This design was run with modified .lib files in place of the original ASAP7 PDK's. Gate delays, capacitances and power were changed (see the excerpt below), so these are not the results of the original ASAP7. The PDK's .lef, .gds and wire RC files are unchanged.

## src/rtl/fourstate_scan_rx.sv

```systemverilog
// Four-state word receiver: classifies every bit of an accepted word as 0/1/x/z,
// LANES bits per cycle, and reports per-class counts plus the lowest x/z index.
// Case-equality classification makes this a simulation-side checker block.
module fourstate_scan_rx #(
  parameter int unsigned W     = 16,
  parameter int unsigned LANES = 4,
  parameter int unsigned ERRW  = 16
) (
  input  logic                     clk,
  input  logic                     rst,
  input  logic                     in_valid,
  output logic                     in_ready,
  input  logic [W-1:0]             in_data,
  output logic                     out_valid,
  input  logic                     out_ready,
  output logic [$clog2(W+1)-1:0]   cnt0,
  output logic [$clog2(W+1)-1:0]   cnt1,
  output logic [$clog2(W+1)-1:0]   cntx,
  output logic [$clog2(W+1)-1:0]   cntz,
  output logic                     has_xz,
  output logic [$clog2(W)-1:0]     first_xz_idx,
  output logic [ERRW-1:0]          err_words
);

  localparam int unsigned CW    = $clog2(W + 1);
  localparam int unsigned IW    = $clog2(W);
  localparam int unsigned NSTEP = W / LANES;
  localparam int unsigned PW    = (NSTEP > 1) ? $clog2(NSTEP) : 1;
  localparam logic [PW-1:0] LastPtr = PW'(NSTEP - 1);

  typedef enum logic [1:0] {StIdle, StScan, StReport} state_e;

  state_e          state;
  logic [W-1:0]    word;
  logic [PW-1:0]   ptr;
  logic [LANES-1:0] lane;
  logic [CW-1:0]   add0, add1, addx, addz;
  logic            lane_found;
  logic [IW-1:0]   lane_idx;

  // Classify the current lane; the first x/z hit wins so the index is the lowest.
  always_comb begin
    lane       = word[ptr*LANES +: LANES];
    add0       = '0;
    add1       = '0;
    addx       = '0;
    addz       = '0;
    lane_found = 1'b0;
    lane_idx   = '0;
    for (int i = 0; i < int'(LANES); i++) begin
      if (lane[i] === 1'b0) begin
        add0 = add0 + 1'b1;
      end else if (lane[i] === 1'b1) begin
        add1 = add1 + 1'b1;
      end else begin
        if (lane[i] === 1'bx) addx = addx + 1'b1;
        else                  addz = addz + 1'b1;
        if (!lane_found) begin
          lane_found = 1'b1;
          lane_idx   = IW'(ptr * LANES + i);
        end
      end
    end
  end

  // Control FSM with registered handshake and result outputs.
  always_ff @(posedge clk) begin
    if (rst) begin
      state        <= StIdle;
      in_ready     <= 1'b1;
      out_valid    <= 1'b0;
      cnt0         <= '0;
      cnt1         <= '0;
      cntx         <= '0;
      cntz         <= '0;
      has_xz       <= 1'b0;
      first_xz_idx <= '0;
      err_words    <= '0;
      word         <= '0;
      ptr          <= '0;
    end else begin
      unique case (state)
        StIdle: begin
          if (in_valid && in_ready) begin
            word         <= in_data;
            cnt0         <= '0;
            cnt1         <= '0;
            cntx         <= '0;
            cntz         <= '0;
            has_xz       <= 1'b0;
            first_xz_idx <= '0;
            ptr          <= '0;
            in_ready     <= 1'b0;
            state        <= StScan;
          end
        end
        StScan: begin
          cnt0 <= cnt0 + add0;
          cnt1 <= cnt1 + add1;
          cntx <= cntx + addx;
          cntz <= cntz + addz;
          if (!has_xz && lane_found) begin
            has_xz       <= 1'b1;
            first_xz_idx <= lane_idx;
          end
          ptr <= ptr + 1'b1;
          if (ptr == LastPtr) begin
            out_valid <= 1'b1;
            state     <= StReport;
          end
        end
        StReport: begin
          if (out_ready) begin
            out_valid <= 1'b0;
            in_ready  <= 1'b1;
            state     <= StIdle;
            // Saturate rather than wrap so a long error run never reads as clean.
            if (has_xz && (err_words != {ERRW{1'b1}})) err_words <= err_words + 1'b1;
          end
        end
        default: begin
          state     <= StIdle;
          in_ready  <= 1'b1;
          out_valid <= 1'b0;
        end
      endcase
    end
  end

endmodule
```

## config.mk

```make
export PLATFORM = asap7
export DESIGN_NAME = fourstate_scan_rx
export DESIGN_NICKNAME = d
export VERILOG_FILES = /design/src/rtl/fourstate_scan_rx.sv
export SDC_FILE = /design/constraint.sdc
export NUM_CORES = 1
export LEC_CHECK = 0
export BUFFER_PORTS_ARGS = -buffer_cell BUFx2_ASAP7_75t_R
export CORE_MARGIN = 1
export CORE_UTILIZATION = 59
export CORNER = TC
export DETAILED_ROUTE_END_ITERATION = 6
export GPL_TIMING_DRIVEN = 1
export PLACE_DENSITY = 0.85
export SLEW_MARGIN = 25
export SYNTH_ARGS = -nofsm -noshare
export SYNTH_HDL_FRONTEND = slang
export SYNTH_SLANG_ARGS = --single-unit
export TC_NLDM_LIB_FILES = /design/modified/asap7sc7p5t_AO_RVT_TT_nldm_211120.lib /design/modified/asap7sc7p5t_INVBUF_RVT_TT_nldm_220122.lib /design/modified/asap7sc7p5t_OA_RVT_TT_nldm_211120.lib /design/modified/asap7sc7p5t_SIMPLE_RVT_TT_nldm_211120.lib /design/modified/asap7sc7p5t_SEQ_RVT_TT_nldm_220123.lib
```

## constraint.sdc

```tcl
# times in ps, capacitances in fF
create_clock -name clk -period 1130 [get_ports clk]
set_input_delay 56.5 -clock clk [delete_from_list [all_inputs] [get_ports clk]]
set_output_delay 56.5 -clock clk [all_outputs]
set_load 10 [all_outputs]
```

## asap7_excerpts/config.mk

```make
# Some lines of asap7/config.mk
# The design's config.mk overrides what is set with ?=.
export DONT_USE_CELLS          = *x1p*_ASAP7* *xp*_ASAP7*
export DONT_USE_CELLS          += SDF* ICG*
export PLACE_DENSITY ?= 0.60
export MIN_ROUTING_LAYER       ?= M2
export MIN_CLK_ROUTING_LAYER   ?= M4
export MAX_ROUTING_LAYER       ?= M7
```

## asap7_excerpts/tech.lef

```lef
# Some lines of asap7/lef/asap7_tech_1x_201209.lef
LAYER M2
  TYPE ROUTING ;
  DIRECTION HORIZONTAL ;
  WIDTH 0.018 ;
  PITCH 0.045 0.036 ;
END M2
LAYER M3
  TYPE ROUTING ;
  DIRECTION VERTICAL ;
  PITCH 0.036 ;
  WIDTH 0.018 ;
END M3
LAYER M4
  TYPE ROUTING ;
  DIRECTION HORIZONTAL ;
  PITCH 0.048 ;
  WIDTH 0.024 ;
END M4
LAYER M5
  TYPE ROUTING ;
  DIRECTION VERTICAL ;
  PITCH 0.048 ;
  WIDTH 0.024 ;
END M5
LAYER M6
  TYPE ROUTING ;
  DIRECTION HORIZONTAL ;
  PITCH 0.064 ;
  WIDTH 0.032 ;
END M6
LAYER M7
  TYPE ROUTING ;
  DIRECTION VERTICAL ;
  PITCH 0.064 ;
  WIDTH 0.032 ;
  TYPE ROUTING ;
  DIRECTION VERTICAL ;
END M7
# Some lines of asap7/lef/asap7sc7p5t_28_R_1x_220121a.lef
SITE asap7sc7p5t
  CLASS CORE ;
  SIZE 0.054 BY 0.270 ;
END asap7sc7p5t
```

## asap7_excerpts/setRC.tcl

```tcl
# Some lines of asap7/setRC.tcl
# kohm/um and fF/um, for estimates until the routed wires are extracted.
set_layer_rc -layer M2 -resistance 4.62311E-02 -capacitance 1.84542E-01
set_layer_rc -layer M3 -resistance 3.63251E-02 -capacitance 1.53955E-01
set_layer_rc -layer M4 -resistance 2.03083E-02 -capacitance 1.89434E-01
set_layer_rc -layer M5 -resistance 1.93005E-02 -capacitance 1.71593E-01
set_layer_rc -layer M6 -resistance 1.18619E-02 -capacitance 1.76146E-01
set_layer_rc -layer M7 -resistance 1.25311E-02 -capacitance 1.47030E-01
set_wire_rc -signal -resistance 3.23151E-02 -capacitance 1.73323E-01
set_wire_rc -clock -resistance 5.13971E-02 -capacitance 1.44549E-01
```

## asap7_excerpts/modified/cells.lib

```liberty
/* Modified .lib (not the original ASAP7 values) */
/* An excerpt, not the whole library; the values are the modified ones that the flow read. It holds,
   for a selection of cell families, the type with the most total area after synthesis of run 1.
   Some cells of the worst setup path after layout of run 1 are included. Delay tables are given for
   some arcs of that path, cut to the rows and columns near its slews and loads. Of an arc's
   conditions, only those that set its delay on the path are kept. The other tables are samples, cut
   to their first index points. Units and nominal conditions, the same in each file, are given once.
   Everything else is left out. */
/* /design/modified/asap7sc7p5t_AO_RVT_TT_nldm_211120.lib (modified) */
library (asap7sc7p5t_AO_RVT_TT_nldm_211120) {
  delay_model : table_lookup;
  capacitive_load_unit (1,ff);
  leakage_power_unit : "1pW";
  time_unit : "1ps";
  voltage_unit : "1V";
  nom_voltage : 0.7;
  lu_table_template (delay_template_7x7_x1) {
    variable_1 : input_net_transition;
    variable_2 : total_output_net_capacitance;
  }
  cell (AO211x2_ASAP7_75t_R) {
    area : 0.23328;
    leakage_power () {
      value : 315.445;
    }
    pin (Y) {
      direction : output;
      function : "(A1 * A2) + (B) + (C)";
    }
    pin (A1) {
      direction : input;
      capacitance : 0.877512;
    }
    pin (A2) {
      direction : input;
      capacitance : 0.826818;
    }
    pin (B) {
      direction : input;
      capacitance : 0.79553;
    }
    pin (C) {
      direction : input;
      capacitance : 0.834073;
    }
  }
  cell (AO221x1_ASAP7_75t_R) {
    area : 0.1458;
    pin (Y) {
      direction : output;
      function : "(A1 * A2) + (B1 * B2) + (C)";
      timing () {
        related_pin : "C";
        timing_sense : positive_unate;
        timing_type : combinational;
        when : "(A1 * !A2 * !B1 * !B2)";
        cell_rise (delay_template_7x7_x1) {
          index_1 ("10, 20, 40, 80");
          index_2 ("0.72, 1.44, 2.88");
          values ( \
            "16.8037, 19.5942, 24.7238", \
            "19.6944, 22.4707, 27.5975", \
            "24.5222, 27.3486, 32.5224", \
            "31.1464, 34.0864, 39.3035" \
          );
        }
      }
    }
    pin (A1) {
      direction : input;
      capacitance : 0.457753;
    }
    pin (A2) {
      direction : input;
      capacitance : 0.424478;
    }
    pin (B1) {
      direction : input;
      capacitance : 0.502301;
    }
    pin (B2) {
      direction : input;
      capacitance : 0.470405;
    }
    pin (C) {
      direction : input;
      capacitance : 0.467208;
    }
  }
}
/* /design/modified/asap7sc7p5t_INVBUF_RVT_TT_nldm_220122.lib (modified) */
library (asap7sc7p5t_INVBUF_RVT_TT_nldm_211120) {
  lu_table_template (delay_template_7x7_x1) {
    variable_1 : input_net_transition;
    variable_2 : total_output_net_capacitance;
  }
  cell (BUFx2_ASAP7_75t_R) {
    area : 0.0729;
    leakage_power () {
      value : 286.495;
    }
    pin (Y) {
      direction : output;
      function : "A";
      timing () {
        related_pin : "A";
        timing_sense : positive_unate;
        timing_type : combinational;
        cell_rise (delay_template_7x7_x1) {
          index_1 ("5, 10");
          index_2 ("1.44, 2.88, 5.76");
          values ( \
            "14.5682, 17.4205, 22.5603", \
            "16.0975, 18.8898, 24.1238" \
          );
        }
      }
    }
    pin (A) {
      direction : input;
      capacitance : 0.609078;
    }
  }
  cell (INVx1_ASAP7_75t_R) {
    area : 0.04374;
    leakage_power () {
      value : 99.2481;
    }
    pin (Y) {
      direction : output;
      function : "!A";
    }
    pin (A) {
      direction : input;
      capacitance : 0.675722;
    }
  }
  cell (INVx2_ASAP7_75t_R) {
    area : 0.05832;
    pin (Y) {
      direction : output;
      function : "!A";
      timing () {
        related_pin : "A";
        timing_sense : negative_unate;
        timing_type : combinational;
        cell_rise (delay_template_7x7_x1) {
          index_1 ("80, 160");
          index_2 ("2.88, 5.76");
          values ( \
            "24.2459, 33.9093", \
            "32.917, 46.5141" \
          );
        }
      }
    }
    pin (A) {
      direction : input;
      capacitance : 1.30016;
    }
  }
}
/* /design/modified/asap7sc7p5t_OA_RVT_TT_nldm_211120.lib (modified) */
library (asap7sc7p5t_OA_RVT_TT_nldm_211120) {
  lu_table_template (delay_template_7x7_x1) {
    variable_1 : input_net_transition;
    variable_2 : total_output_net_capacitance;
  }
  power_lut_template (power_template_7x7_x1) {
    variable_1 : input_transition_time;
    variable_2 : total_output_net_capacitance;
  }
  cell (OA211x2_ASAP7_75t_R) {
    area : 0.11664;
    leakage_power () {
      value : 209.149;
    }
    pin (Y) {
      direction : output;
      function : "(A1 * B * C) + (A2 * B * C)";
      internal_power () {
        related_pin : "C";
        when : "(!A1 * A2 * B)";
        rise_power (power_template_7x7_x1) {
          index_1 ("5, 10");
          index_2 ("1.44, 2.88");
          values ( \
            "0.096699, 0.0998753", \
            "0.0956862, 0.098934" \
          );
        }
      }
    }
    pin (A1) {
      direction : input;
      capacitance : 0.483211;
    }
    pin (A2) {
      direction : input;
      capacitance : 0.511739;
    }
    pin (B) {
      direction : input;
      capacitance : 0.389874;
    }
    pin (C) {
      direction : input;
      capacitance : 0.400409;
    }
  }
  cell (OAI22x1_ASAP7_75t_R) {
    area : 0.1458;
    pin (Y) {
      direction : output;
      function : "(!A1 * !A2) + (!B1 * !B2)";
      timing () {
        related_pin : "A1";
        timing_sense : negative_unate;
        timing_type : combinational;
        when : "(!A2 * B1 * !B2)";
        cell_rise (delay_template_7x7_x1) {
          index_1 ("40, 80");
          index_2 ("0.72, 1.44, 2.88");
          values ( \
            "14.9521, 18.2778, 24.2105", \
            "19.1487, 23.3427, 30.6258" \
          );
        }
      }
    }
    pin (A1) {
      direction : input;
      capacitance : 1.05957;
    }
    pin (A2) {
      direction : input;
      capacitance : 1.19612;
    }
    pin (B1) {
      direction : input;
      capacitance : 0.968961;
    }
    pin (B2) {
      direction : input;
      capacitance : 1.11057;
    }
  }
}
/* /design/modified/asap7sc7p5t_SIMPLE_RVT_TT_nldm_211120.lib (modified) */
library (asap7sc7p5t_SIMPLE_RVT_TT_nldm_211120) {
  lu_table_template (delay_template_7x7_x1) {
    variable_1 : input_net_transition;
    variable_2 : total_output_net_capacitance;
  }
  power_lut_template (power_template_7x7_x1) {
    variable_1 : input_transition_time;
    variable_2 : total_output_net_capacitance;
  }
  cell (AND2x2_ASAP7_75t_R) {
    area : 0.08748;
    pin (Y) {
      direction : output;
      function : "(A * B)";
      timing () {
        related_pin : "B";
        timing_sense : positive_unate;
        timing_type : combinational;
        cell_rise (delay_template_7x7_x1) {
          index_1 ("5, 10, 20, 40, 80");
          index_2 ("1.44, 2.88, 5.76");
          values ( \
            "18.418, 21.8497, 27.828", \
            "19.9899, 23.415, 29.372", \
            "22.8856, 26.2855, 32.2601", \
            "27.7263, 31.2093, 37.2527", \
            "34.129, 37.6499, 43.7396" \
          );
        }
      }
    }
    pin (A) {
      direction : input;
      capacitance : 0.555825;
    }
    pin (B) {
      direction : input;
      capacitance : 0.60527;
    }
  }
  cell (AND3x1_ASAP7_75t_R) {
    area : 0.08748;
    leakage_power () {
      value : 119.904;
    }
    pin (Y) {
      direction : output;
      function : "(A * B * C)";
    }
    pin (A) {
      direction : input;
      capacitance : 0.678218;
    }
    pin (B) {
      direction : input;
      capacitance : 0.635967;
    }
    pin (C) {
      direction : input;
      capacitance : 0.635133;
    }
  }
  cell (FAx1_ASAP7_75t_R) {
    area : 0.20412;
    leakage_power () {
      value : 343.746;
    }
    pin (CON) {
      direction : output;
      function : "(!A * !B) + (!A * !CI) + (!B * !CI)";
      timing () {
        related_pin : "B";
        timing_sense : negative_unate;
        timing_type : combinational;
        when : "(A * !CI)";
        cell_fall (delay_template_7x7_x1) {
          index_1 ("10, 20, 40");
          index_2 ("1.44, 2.88, 5.76, 11.52");
          values ( \
            "29.7055, 41.2183, 63.9554, 109.163", \
            "34.1918, 45.8127, 68.6223, 113.968", \
            "42.8515, 54.6926, 77.7005, 122.93" \
          );
        }
      }
    }
    pin (SN) {
      direction : output;
      function : "(A * B * !CI) + (A * !B * CI) + (!A * B * CI) + (!A * !B * !CI)";
    }
    pin (A) {
      direction : input;
      capacitance : 2.13754;
    }
    pin (B) {
      direction : input;
      capacitance : 2.33615;
    }
    pin (CI) {
      direction : input;
      capacitance : 1.74852;
    }
  }
  cell (NAND2x1_ASAP7_75t_R) {
    area : 0.08748;
    leakage_power () {
      value : 134.116;
    }
    pin (Y) {
      direction : output;
      function : "(!A) + (!B)";
      timing () {
        related_pin : "B";
        timing_sense : negative_unate;
        timing_type : combinational;
        cell_fall (delay_template_7x7_x1) {
          index_1 ("20, 40");
          index_2 ("0.72, 1.44, 2.88");
          values ( \
            "9.09206, 11.6668, 15.7937", \
            "11.4843, 15.0403, 20.6187" \
          );
        }
      }
      internal_power () {
        related_pin : "B";
        rise_power (power_template_7x7_x1) {
          index_1 ("5, 10, 20");
          index_2 ("0.72, 1.44, 2.88");
          values ( \
            "0.112459, 0.116933, 0.120556", \
            "0.108035, 0.11154, 0.115594", \
            "0.103658, 0.106325, 0.110365" \
          );
        }
      }
    }
    pin (A) {
      direction : input;
      capacitance : 0.901067;
    }
    pin (B) {
      direction : input;
      capacitance : 0.901201;
    }
  }
  cell (NOR2x1_ASAP7_75t_R) {
    area : 0.08748;
    leakage_power () {
      value : 141.148;
    }
    pin (Y) {
      direction : output;
      function : "(!A * !B)";
      timing () {
        related_pin : "A";
        timing_sense : negative_unate;
        timing_type : combinational;
        cell_rise (delay_template_7x7_x1) {
          index_1 ("5, 10");
          index_2 ("0.72, 1.44");
          values ( \
            "7.12204, 9.27502", \
            "8.27587, 10.4459" \
          );
        }
      }
    }
    pin (A) {
      direction : input;
      capacitance : 1.00136;
    }
    pin (B) {
      direction : input;
      capacitance : 1.01718;
    }
  }
  cell (OR2x2_ASAP7_75t_R) {
    area : 0.08748;
    leakage_power () {
      value : 231.286;
    }
    pin (Y) {
      direction : output;
      function : "(A) + (B)";
      timing () {
        related_pin : "A";
        timing_sense : positive_unate;
        timing_type : combinational;
        cell_rise (delay_template_7x7_x1) {
          index_1 ("5, 10, 20");
          index_2 ("1.44, 2.88, 5.76");
          values ( \
            "22.4281, 26.5177, 33.8335", \
            "24.5666, 28.6756, 35.9947", \
            "28.6486, 32.7044, 40.0206" \
          );
        }
      }
    }
    pin (A) {
      direction : input;
      capacitance : 0.481381;
    }
    pin (B) {
      direction : input;
      capacitance : 0.494726;
    }
  }
  cell (TIELOx1_ASAP7_75t_R) {
    area : 0.04374;
    leakage_power () {
      value : 1.70526;
    }
    pin (L) {
      direction : output;
      function : "0";
    }
  }
  cell (XNOR2x2_ASAP7_75t_R) {
    area : 0.16038;
    leakage_power () {
      value : 432.863;
    }
    pin (Y) {
      direction : output;
      function : "(A * B) + (!A * !B)";
      timing () {
        related_pin : "A";
        timing_sense : positive_unate;
        timing_type : combinational;
        when : "B";
        cell_rise (delay_template_7x7_x1) {
          index_1 ("5, 10, 20");
          index_2 ("1.44, 2.88, 5.76");
          values ( \
            "17.6518, 20.6308, 25.7467", \
            "18.5825, 21.5612, 26.6781", \
            "20.3947, 23.3635, 28.4613" \
          );
        }
      }
    }
    pin (A) {
      direction : input;
      capacitance : 1.19637;
    }
    pin (B) {
      direction : input;
      capacitance : 1.15663;
    }
  }
}
/* /design/modified/asap7sc7p5t_SEQ_RVT_TT_nldm_220123.lib (modified) */
library (asap7sc7p5t_SEQ_RVT_TT_nldm_220123) {
  lu_table_template (delay_template_7x7) {
    variable_1 : input_net_transition;
    variable_2 : total_output_net_capacitance;
  }
  power_lut_template (passive_power_template_7x1) {
    variable_1 : input_transition_time;
  }
  cell (DFFHQNx1_ASAP7_75t_R) {
    area : 0.2916;
    leakage_power () {
      value : 275.684;
    }
    pin (QN) {
      direction : output;
      function : "IQN";
      timing () {
        related_pin : "CLK";
        timing_sense : non_unate;
        timing_type : rising_edge;
        cell_fall (delay_template_7x7) {
          index_1 ("40, 80");
          index_2 ("2.88, 5.76, 11.52, 23.04");
          values ( \
            "87.6734, 103.338, 129.355, 177.428", \
            "97.4272, 113.101, 139.108, 187.181" \
          );
        }
      }
    }
    pin (CLK) {
      direction : input;
      capacitance : 0.512715;
      internal_power () {
        when : "(!D * !QN)";
        fall_power (passive_power_template_7x1) {
          index_1 ("5, 10");
          values ( \
            "0.327087, 0.325131" \
          );
        }
      }
    }
    pin (D) {
      direction : input;
      capacitance : 0.603528;
    }
    ff (IQN,IQNN) {
      clocked_on : "CLK";
      next_state : "!D";
    }
  }
}
```

(results with the modified .lib)
The excerpt's cells in the synthesized netlist of run 1:

Cells by type
* DFFHQNx1: count 54, total area 15.746 µm²
* NAND2x1: count 38, total area 3.324 µm²
* OA211x2: count 26, total area 3.033 µm²
* INVx1: count 50, total area 2.187 µm²
* AND3x1: count 21, total area 1.837 µm²
* AND2x2: count 19, total area 1.662 µm²
* BUFx2: count 20, total area 1.458 µm²
* AO211x2: count 5, total area 1.166 µm²
* XNOR2x2: count 6, total area 0.962 µm²
* OR2x2: count 10, total area 0.875 µm²
* FAx1: count 3, total area 0.612 µm²
* NOR2x1: count 6, total area 0.525 µm²
* AO221x1: count 1, total area 0.146 µm²
* OAI22x1: count 1, total area 0.146 µm²
* INVx2: count 1, total area 0.058 µm²
* TIELOx1: count 1, total area 0.044 µm²
* types not in the excerpt (19): count 65, total area 7.567 µm²
* all cells: count 327, total area 41.349 µm²

Slew, load and delay along the final worst setup path of run 1:

Loads are pin plus wire capacitance. Wire resistance can move a delay away from a plain table lookup.

* path type: flip-flop to flip-flop
* clock arrival at the launching flip-flop: 53.4 ps

Arcs
* DFFHQNx1: timing arc CLK -> QN, edge in and out rise -> fall, wire delay to the input 0.0 ps, slew at the input 49.4 ps, load capacitance 11.42 fF, cell delay 130.8 ps
* INVx2: timing arc A -> Y, edge in and out fall -> rise, wire delay to the input 0.6 ps, slew at the input 116.7 ps, load capacitance 5.04 fF, cell delay 36.7 ps
* AO211x2: timing arc A1 -> Y, edge in and out rise -> rise, wire delay to the input 0.1 ps, slew at the input 45.3 ps, load capacitance 2.74 fF, cell delay 36.8 ps
* AND2x2: timing arc B -> Y, edge in and out rise -> rise, wire delay to the input 0.1 ps, slew at the input 16.5 ps, load capacitance 3.91 fF, cell delay 27.3 ps
* AND3x1: timing arc B -> Y, edge in and out rise -> rise, wire delay to the input 0.1 ps, slew at the input 21.7 ps, load capacitance 2.23 fF, cell delay 32.2 ps
* NAND2x1: timing arc B -> Y, edge in and out rise -> fall, wire delay to the input 0.1 ps, slew at the input 24.8 ps, load capacitance 1.17 fF, cell delay 11.4 ps
* INVx1: timing arc A -> Y, edge in and out fall -> rise, wire delay to the input 0.1 ps, slew at the input 13.0 ps, load capacitance 4.27 fF, cell delay 21.1 ps
* AO221x1: timing arc C -> Y, edge in and out rise -> rise, wire delay to the input 0.3 ps, slew at the input 37.3 ps, load capacitance 2.39 fF, cell delay 30.0 ps
* FAx1: timing arc B -> CON, edge in and out rise -> fall, wire delay to the input 0.1 ps, slew at the input 24.0 ps, load capacitance 3.29 fF, cell delay 50.7 ps
* FAx1: timing arc CI -> CON, edge in and out fall -> rise, wire delay to the input 0.3 ps, slew at the input 78.4 ps, load capacitance 1.82 fF, cell delay 68.7 ps
* FAx1: timing arc CON -> SN, edge in and out rise -> fall, wire delay to the input 0.0 ps, slew at the input 88.5 ps, load capacitance 1.19 fF, cell delay 40.1 ps
* OAI22x1: timing arc A1 -> Y, edge in and out fall -> rise, wire delay to the input 0.1 ps, slew at the input 69.0 ps, load capacitance 0.92 fF, cell delay 19.1 ps
* AND2x2: timing arc B -> Y, edge in and out rise -> rise, wire delay to the input 0.1 ps, slew at the input 27.4 ps, load capacitance 0.78 fF, cell delay 23.1 ps

* arrival: 583.4 ps
* data required time: 1169.9 ps
* path slack: 586.4 ps

(results with the modified .lib)
==> impl_metrics.toml, run 1 <==
[status]
status = "finished, final reports clean"

[clock_tree]
h-tree-depth = 2
cts_tree = "done"
path_clk_slew_ps = 51
clk_latency_ps = 54
postCtsSetupBuffers = 0
cts.sinks = 54
cts_buffer_depth = 2
postCtsResizedCells = 0
numCtsBuffers = 5
cts-hold-fix-buffers = 0
cts_root_buf = "BUFx2"

[pwr]
vdd_drop_max_mv = 0.772
pwr_density_cell_mw_per_mm2 = 2080
p_leak_nw = 62.5

[timing]
layout_setup_ws_ps = 586
worst_pin_slew_ps = 142
slew_viol_final = 0
max_clock_freq_mhz = 1840
setup_viol = 0
setup_tns_ps = 0
rsz0062_at_grt = "false"
max-slew-margin-rel = 0.557
fin_crit_sh = 0.481
min_period_ps = 544
fin_skew_ps = 7.38
finalHoldViolations = 0

[place]
gp_congestion = 0.543
io_buffer_count = 53
preCtsSetupSlack_ps = 597
place.detailed.hpwl_um = 543

[setup_path]
worstPathCellList = "INVx2 -> AO211x2 -> AND2x2 -> AND3x1 -> NAND2x1 -> INVx1 -> AO221x1 -> FAx1 -> FAx1 -> OAI22x1 -> AND2x2"
cp.required_ps = 1170
worstPathArrival_ps = 583
path_delay_family = "adder cells"
end_kind = "flop"
cp_max_fo = 15
critPathLaunchType = "flop"
critPathSlowestCell = "DFFHQNx1"
r2r_setup_slack_ps = 586
crit_path_max_incr_delay_ps = 131
crit_type = "reg -> reg"
path_buf_inv = 2

[flow_run]
maxCapViolCount = 0

[hold_path]
hold_path.class = "in -> reg"

[synth]
yosys_warnings = 1
yosys-top-cells-area = "DFFHQNx1 38%, NAND2x1 8.0%, OA211x2 7.3%, INVx1 5.3%, AND3x1 4.4%"
synth_top_area_frac = 0.381
postSynth.asyncResetShare = 0
synthCells = 327
synth_common_cells = "54 x DFFHQNx1, 50 x INVx1, 38 x NAND2x1, 26 x OA211x2, 21 x AND3x1"
post-synth-top-count-cell = "DFFHQNx1"
synth_area_per_cell_um2 = 0.126
synthesis.area_um2 = 41.3
synth.largest_area_cell = "DFFHQNx1"
ys_types = 35
yosysSeqAreaShare = 0.381
ys_seq_elements = 54
ys.flop_type = "DFFHQNx1"

[cells_and_area]
drive_above_1_share = 0.393
area_growth_pct = 12.8
nNetsFinal = 399
diodes = 0

[drt]
wl_m4_um = 66
drtIter0Drc = 60
ant_nets = 0
wl_m3_um = 336
wire_per_inst_um = 1.62
vias_per_cell = 6.45
num_vias = 2819
remaining_drc_errors = 0
drt-m2-wl_um = 285
drtPass1Iterations = 3
drt_wl_total_um = 710

[grt]
grt_pass1_wl_um = 1200
first_global_vias = 2718
grt.total_usage = 0.0835
grt_max_degree = 41
grt_overflow = 0

[floorplan]
dieHeight_um = 10.4
coreArea_um2 = 67.4
io_pins = 63
rows = 30
die_area_um2 = 108
start_util = 0.614
die_x_um = 10.4
-- final cells by class --
class	count	area, µm²
flip-flops and latches	54	15.7
inverters	51	2.25
repair buffers	55	4.04
clock inverters	3	0.350
multi-input cells	200	21.8
clock buffers	5	0.365
tie cells	9	0.394
fillers	369	20.7
well taps	60	1.75
-- final timing paths --
check,start,endpoint,depth (start not counted)
hold reg to reg,out_valid$_SDFFE_PP0P_,out_valid$_SDFFE_PP0P_,1
hold / removal,rst,err_words[15]$_SDFFE_PP0P_,2
setup reg to reg,ptr[1]$_SDFFE_PP0P_,cnt0[2]$_SDFFE_PP0P_,11
setup / recovery,ptr[1]$_SDFFE_PP0P_,cnt0[2]$_SDFFE_PP0P_,11
-- where the power goes --
part	internal [W]	total, W	switching, W
combinational	0.0000107	0.0000322	0.0000214
clock	0.00000499	0.0000271	0.0000221
sequential	0.0000345	0.0000377	0.00000322
total	0.0000502	0.0000970	0.0000467
-- registers in the layout, indices dropped and copies added (netlist names) --
name and flops:
cntx 5, has_xz 1, state 2, cnt1 5
out_valid 1, cnt0 5, ptr 2, in_ready 1
err_words 16, word 16
-- cells in the final DEF, fill, tap and decap left out, drive strengths merged, types with 9 or more instances in the layout --
cell	Yosys	layout
BUF	21	60
DFFHQN	54	54
INV	51	54
NAND2	38	38
OA211	26	26
AND3	21	21
AND2	20	20
OR3	12	12
OR2	10	10
AO21	9	9
TIELO	1	9
-- cell families after synthesis --
family                     count (synthesis)  synth area share
adders and majority gates                  6            0.0243
AOI/OAI and AO/OA                         68             0.210
and+or+nand+nor                          119             0.265
other                                      1           0.00106
DFF                                       54             0.381
xor gates and xnor gates                   7            0.0275
buffers and inverters                     72            0.0917
-- metal layers --
| metal | GRT usage | share of wire | vias up |
|---|---|---|---|
| M1 | - | - | 1162 |
| M2 | 0.188 | 0.40 | 1464 |
| M3 | 0.167 | 0.47 | 159 |
| M4 | 0.0294 | 0.093 | 34 |
| M5 | 0.0217 | 0.030 | 0 |
| M6 | 0 | 0 | 0 |
| M7 | 0 | 0 | - |
-- through the flow --
step | area [µm²] | power (W) | std cells | hold WS (ps) | util
floorplan | 41.7 | 0.0000676 | 335 | 65.3 | -
global placement | 45.9 | 0.0000709 | 429 | 67.6 | 0.682
detailed placement | 45.9 | 0.0000712 | 429 | 68.5 | 0.682
CTS | 46.7 | 0.0000971 | 437 | 3.66 | 0.693
global route | 46.7 | 0.000100 | 437 | 1.72 | 0.693
finish | 46.7 | 0.0000970 | 437 | 4.42 | 0.693
(Power assumes the default switching activity.)
==> inputs of run 2 (changes only) <==
--- a/config.mk
+++ b/config.mk
@@ -7,11 +7,11 @@
 export LEC_CHECK = 0
 export BUFFER_PORTS_ARGS = -buffer_cell BUFx2_ASAP7_75t_R
 export CORE_MARGIN = 1
-export CORE_UTILIZATION = 59
+export CORE_UTILIZATION = 56
 export CORNER = TC
 export DETAILED_ROUTE_END_ITERATION = 6
 export GPL_TIMING_DRIVEN = 1
-export PLACE_DENSITY = 0.85
+export PLACE_DENSITY = 0.82
 export SLEW_MARGIN = 25
 export SYNTH_ARGS = -nofsm -noshare
 export SYNTH_HDL_FRONTEND = slang
==> constraint.sdc (replaced) <==
# times in ps, capacitances in fF
create_clock -name clk -period 545 [get_ports clk]
set_input_delay 27.25 -clock clk [delete_from_list [all_inputs] [get_ports clk]]
set_output_delay 27.25 -clock clk [all_outputs]
set_load 10 [all_outputs]
(results with the modified .lib)
==> impl_metrics.toml, run 2 (synthesized netlist as in run 1, its figures left out) <==
[place]
place.detailed.hpwl_um = 546
io_buffer_count = 53
preCtsSetupSlack_ps = 59.6
gp_congestion = 0.553
place_area_um2 = 46.2

[setup_path]
crit_path_max_incr_delay_ps = 112
cp_max_fo = 15
critPathLaunchType = "flop"
path_buf_inv = 3
crit_type = "reg -> reg"
critPathSlowestCell = "FAx1"
path_delay_family = "adder cells"
cp.required_ps = 584
worstPathArrival_ps = 535
worstPathCellList = "BUFx3 -> INVx2 -> AO211x2 -> AND2x2 -> AND3x1 -> NAND2x1 -> INVx1 -> AO221x1 -> FAx1 -> FAx1 -> OAI22x1 -> AND2x2"
end_kind = "flop"

[timing]
fin_crit_sh = 0.910
layout_setup_ws_ps = 48.9
worst_pin_slew_ps = 118
slew_viol_final = 0
setup_viol = 0
min_period_ps = 496
max-slew-margin-rel = 0.630
fin_skew_ps = 6.62
setup_tns_ps = 0
rsz0062_at_grt = "false"
max_clock_freq_mhz = 2020
finalHoldViolations = 0
whs_ps = 3.06

[pwr]
p_leak_nw = 68.4
pwr_density_cell_mw_per_mm2 = 4080
vdd_drop_max_mv = 1.42
power.total_w = 0.000203

[cells_and_area]
nNetsFinal = 437
final_common_cell = "BUFx2"
fill_cells = 367
final_cell_mix = "94 x BUFx2, 54 x DFFHQNx1, 50 x INVx1, 38 x NAND2x1, 26 x OA211x2"
multiInputGateArea_um2 = 21.8
largest_registers = "err_words: 16 flops, word: 16 flops"
area_growth_pct = 20.3
diodes = 0
drive_above_1_share = 0.448
fin_area_um2 = 49.7
regArea_um2 = 15.7

[grt]
grt_max_degree = 41
grt_overflow = 0
first_global_vias = 2833
grt_pass1_wl_um = 1200
grt.total_usage = 0.0819

[drt]
drt_wl_total_um = 731
drtIter0Drc = 79
wire_per_inst_um = 1.53
vias_per_cell = 6.20
num_vias = 2956
ant_nets = 0
drtPass1Iterations = 4
remaining_drc_errors = 0

[hold_path]
hold_path.class = "in -> reg"

[clock_tree]
postCtsResizedCells = 0
numCtsBuffers = 5
clk_latency_ps = 53
cts_buffer_depth = 2
cts_root_buf = "BUFx2"
path_clk_slew_ps = 46
h-tree-depth = 2
postCtsSetupBuffers = 0
cts_tree = "done"
cts.sinks = 54

[status]
status = "finished, final reports clean"

[floorplan]
coreArea_um2 = 71.4
die_x_um = 10.6
dieHeight_um = 10.6
rows = 31
die_area_um2 = 112
io_pins = 63
start_util = 0.579

[flow_run]
maxCapViolCount = 0
## run 2: worst paths after layout
kind,from,end,slack [ps],cells after the start
setup / recovery,ptr[1]$_SDFFE_PP0P_,cnt0[2]$_SDFFE_PP0P_,49,12
hold reg to reg,cntx[4]$_SDFFE_PP0P_,cntx[4]$_SDFFE_PP0P_,66,2
setup reg to reg,ptr[1]$_SDFFE_PP0P_,cnt0[2]$_SDFFE_PP0P_,49,12
hold / removal,out_ready,out_valid$_SDFFE_PP0P_,3,4
## run 2: layout make-up
class / count / share of cell area
Multi-Input combinational cell: 200 / 0.438
Sequential cell: 54 / 0.317
Timing Repair Buffer: 93 / 0.137
Inverter: 51 / 0.0451
Tap cell: 62 / 0.0364
Clock buffer: 6 / 0.0108
Clock inverter: 2 / 0.00792
Tie cell: 9 / 0.00792
## run 2: routing by layer
metal	track usage	wire, µm	up-vias
M7	0	0	-
M6	0	0	0
M5	0.0219	26	0
M4	0.0330	70	33
M3	0.169	350	146
M2	0.175	282	1539
M1	-	-	1238
## run 2: stage by stage
step | std cells | utilization
2_1_floorplan | 335 | -
3_3_place_gp | 433 | 0.647
3_5_place_dp | 433 | 0.647
4_1_cts | 467 | 0.686
5_1_grt | 477 | 0.696
6_report | 477 | 0.696
## run 2: worst reg2reg max path, delay by kind of cell, from the launching register on
kind	cells	stage delay (ps)
fa+ha+maj	2	164
buf+inv	3	71
flops	1	73
simple gates	4	93
compound gates	3	82
## run 2: report_power, final
part	switching [W]	internal, W
combinational	0.0000465	0.0000247
sequential	0.00000578	0.0000715
clock	0.0000417	0.0000126
## run 2: repair_timing
item / CTS / global route
endpoints found under the setup margin: 0 / 0
endpoints found under the hold margin: 23 / 10
hold buffers: 26 / 10
==> inputs of run 3 (changes only) <==
--- a/config.mk
+++ b/config.mk
@@ -7,11 +7,12 @@
 export LEC_CHECK = 0
 export BUFFER_PORTS_ARGS = -buffer_cell BUFx2_ASAP7_75t_R
 export CORE_MARGIN = 1
-export CORE_UTILIZATION = 56
+export CORE_UTILIZATION = 57
 export CORNER = TC
+export CTS_BUF_LIST = BUFx4_ASAP7_75t_R
 export DETAILED_ROUTE_END_ITERATION = 6
 export GPL_TIMING_DRIVEN = 1
-export PLACE_DENSITY = 0.82
+export PLACE_DENSITY = 0.83
 export SLEW_MARGIN = 25
 export SYNTH_ARGS = -nofsm -noshare
 export SYNTH_HDL_FRONTEND = slang
(results with the modified .lib)
==> impl_metrics.toml, run 3 (synthesized netlist as in run 1, its figures left out) <==
[clock_tree]
cts_tree = "done"
postCtsResizedCells = 0
path_clk_slew_ps = 30
cts_root_buf = "BUFx4"
cts.sinks = 54
clk_latency_ps = 53
cts_buffer_depth = 2
postCtsSetupBuffers = 0
numCtsBuffers = 5
h-tree-depth = 2

[place]
io_buffer_count = 53
place.detailed.hpwl_um = 526
gp_congestion = 0.551
place_area_um2 = 46.1
preCtsSetupSlack_ps = 46.7

[grt]
grt_overflow = 0
grt_pass1_wl_um = 1220
first_global_vias = 2838
grt_max_degree = 46
grt.total_usage = 0.0829

[drt]
ant_nets = 0
drtPass1Iterations = 3
drt-m2-wl_um = 277
drtIter0Drc = 67
vias_per_cell = 6.34
drt_wl_total_um = 722
wl_m4_um = 74
remaining_drc_errors = 0
wl_m3_um = 345
num_vias = 2915
wire_per_inst_um = 1.57

[setup_path]
path_delay_family = "adder cells"
cp_max_fo = 13
crit_path_max_incr_delay_ps = 110
cp.required_ps = 583
worstPathCellList = "BUFx3 -> INVx2 -> AO211x2 -> AND2x2 -> AND3x1 -> NAND2x1 -> INVx1 -> AO221x1 -> FAx1 -> FAx1 -> OAI22x1 -> AND2x2"
critPathLaunchType = "flop"
critPathSlowestCell = "FAx1"
worstPathArrival_ps = 539
crit_type = "reg -> reg"
end_kind = "flop"
path_buf_inv = 3

[cells_and_area]
drive_above_1_share = 0.427
largest_registers = "err_words: 16 flops, word: 16 flops"
nNetsFinal = 420
final_cell_mix = "73 x BUFx2, 54 x DFFHQNx1, 49 x INVx1, 38 x NAND2x1, 26 x OA211x2"
fill_cells = 379
diodes = 0
fin_area_um2 = 48.6
final_common_cell = "BUFx2"
area_growth_pct = 17.5

[floorplan]
die_x_um = 10.5
io_pins = 63
rows = 31
coreArea_um2 = 71.0
dieHeight_um = 10.5
die_area_um2 = 111
start_util = 0.583

[timing]
fin_crit_sh = 0.918
finalHoldViolations = 0
fin_skew_ps = 4.48
setup_viol = 0
layout_setup_ws_ps = 44.8
worst_pin_slew_ps = 140
rsz0062_at_grt = "false"
max_clock_freq_mhz = 2000
setup_tns_ps = 0
slew_viol_final = 0
min_period_ps = 500
whs_ps = 5.26
max-slew-margin-rel = 0.562

[pwr]
p_leak_nw = 66.4
pwr_density_cell_mw_per_mm2 = 4240
vdd_drop_max_mv = 1.52

[hold_path]
hold_path.class = "in -> reg"

[flow_run]
maxCapViolCount = 0

[status]
status = "finished, final reports clean"
[run 3: changes by cell type in the layout (fill, tap and decap cells not counted)]
cell	previous run	this run
CKINVDCx5p33	1	0
INVx1	50	49
INVx2	1	2
BUFx8	1	0
CKINVDCx6p67	0	1
INVx4	0	1
BUFx3	4	3
BUFx4	0	5
BUFx2	94	73
[run 3: metal layers]
| metal | share of wire | track usage | up-vias |
|---|---|---|---|
| M1 | - | - | 1204 |
| M2 | 0.38 | 0.179 | 1520 |
| M3 | 0.48 | 0.169 | 156 |
| M4 | 0.10 | 0.0349 | 35 |
| M5 | 0.033 | 0.0203 | 0 |
| M6 | 0 | 0 | 0 |
| M7 | 0 | 0 | - |
[run 3: path summary, 6_finish.rpt]
kind	startpoint	endpoint	slack (ps)	cells after the start
setup / recovery	ptr[1]$_SDFFE_PP0P_	cnt0[2]$_SDFFE_PP0P_	45	12
hold / removal	in_data[3]	word[3]$_SDFFE_PP0P_	5	3
hold reg to reg	out_valid$_SDFFE_PP0P_	out_valid$_SDFFE_PP0P_	66	1
setup reg to reg	ptr[1]$_SDFFE_PP0P_	cnt0[2]$_SDFFE_PP0P_	45	12
[run 3: what timing repair did]
item                                   CTS  global route
endpoints found under the hold margin   22             0
hold buffers                            20             0
setup endpoints to repair                0             0
[run 3: per-stage QoR]
step / util / std cells / power [W]
finish: 0.685 / 460 / 0.000206
global route: 0.685 / 460 / 0.000214
CTS: 0.685 / 460 / 0.000207
detailed placement: 0.650 / 432 / 0.000148
global placement: 0.649 / 432 / 0.000147
floorplan: - / 335 / 0.000140
[run 3: power by group]
group	leakage [nW]	switching, W	internal [W]	total [W]
clock	1.94	0.0000445	0.0000145	0.0000589
combinational	50.1	0.0000458	0.0000236	0.0000694
sequential	14.3	0.00000594	0.0000717	0.0000776
[run 3: area by class of cell]
cell class / instances / area (µm²) / area share
timing repair buffer: 76 / 5.58 / 0.115
sequential: 54 / 15.7 / 0.324
tie: 9 / 0.394 / 0.00810
clock buffer: 5 / 0.510 / 0.0105
tap: 62 / 1.81 / 0.0372
clock inverter: 3 / 0.510 / 0.0105
inverter: 51 / 2.26 / 0.0465
multi-input combinational: 200 / 21.8 / 0.448
[run 3: worst register-to-register path: cells and delay by family (launching register included)]
kind / cells / stage delay, ps
adder cells (fa/ha/maj): 2 / 161
AND/OR/NAND/NOR: 4 / 94
AO/OA/AOI/OAI: 3 / 81
flip-flops: 1 / 78
buffers and inverters: 3 / 72
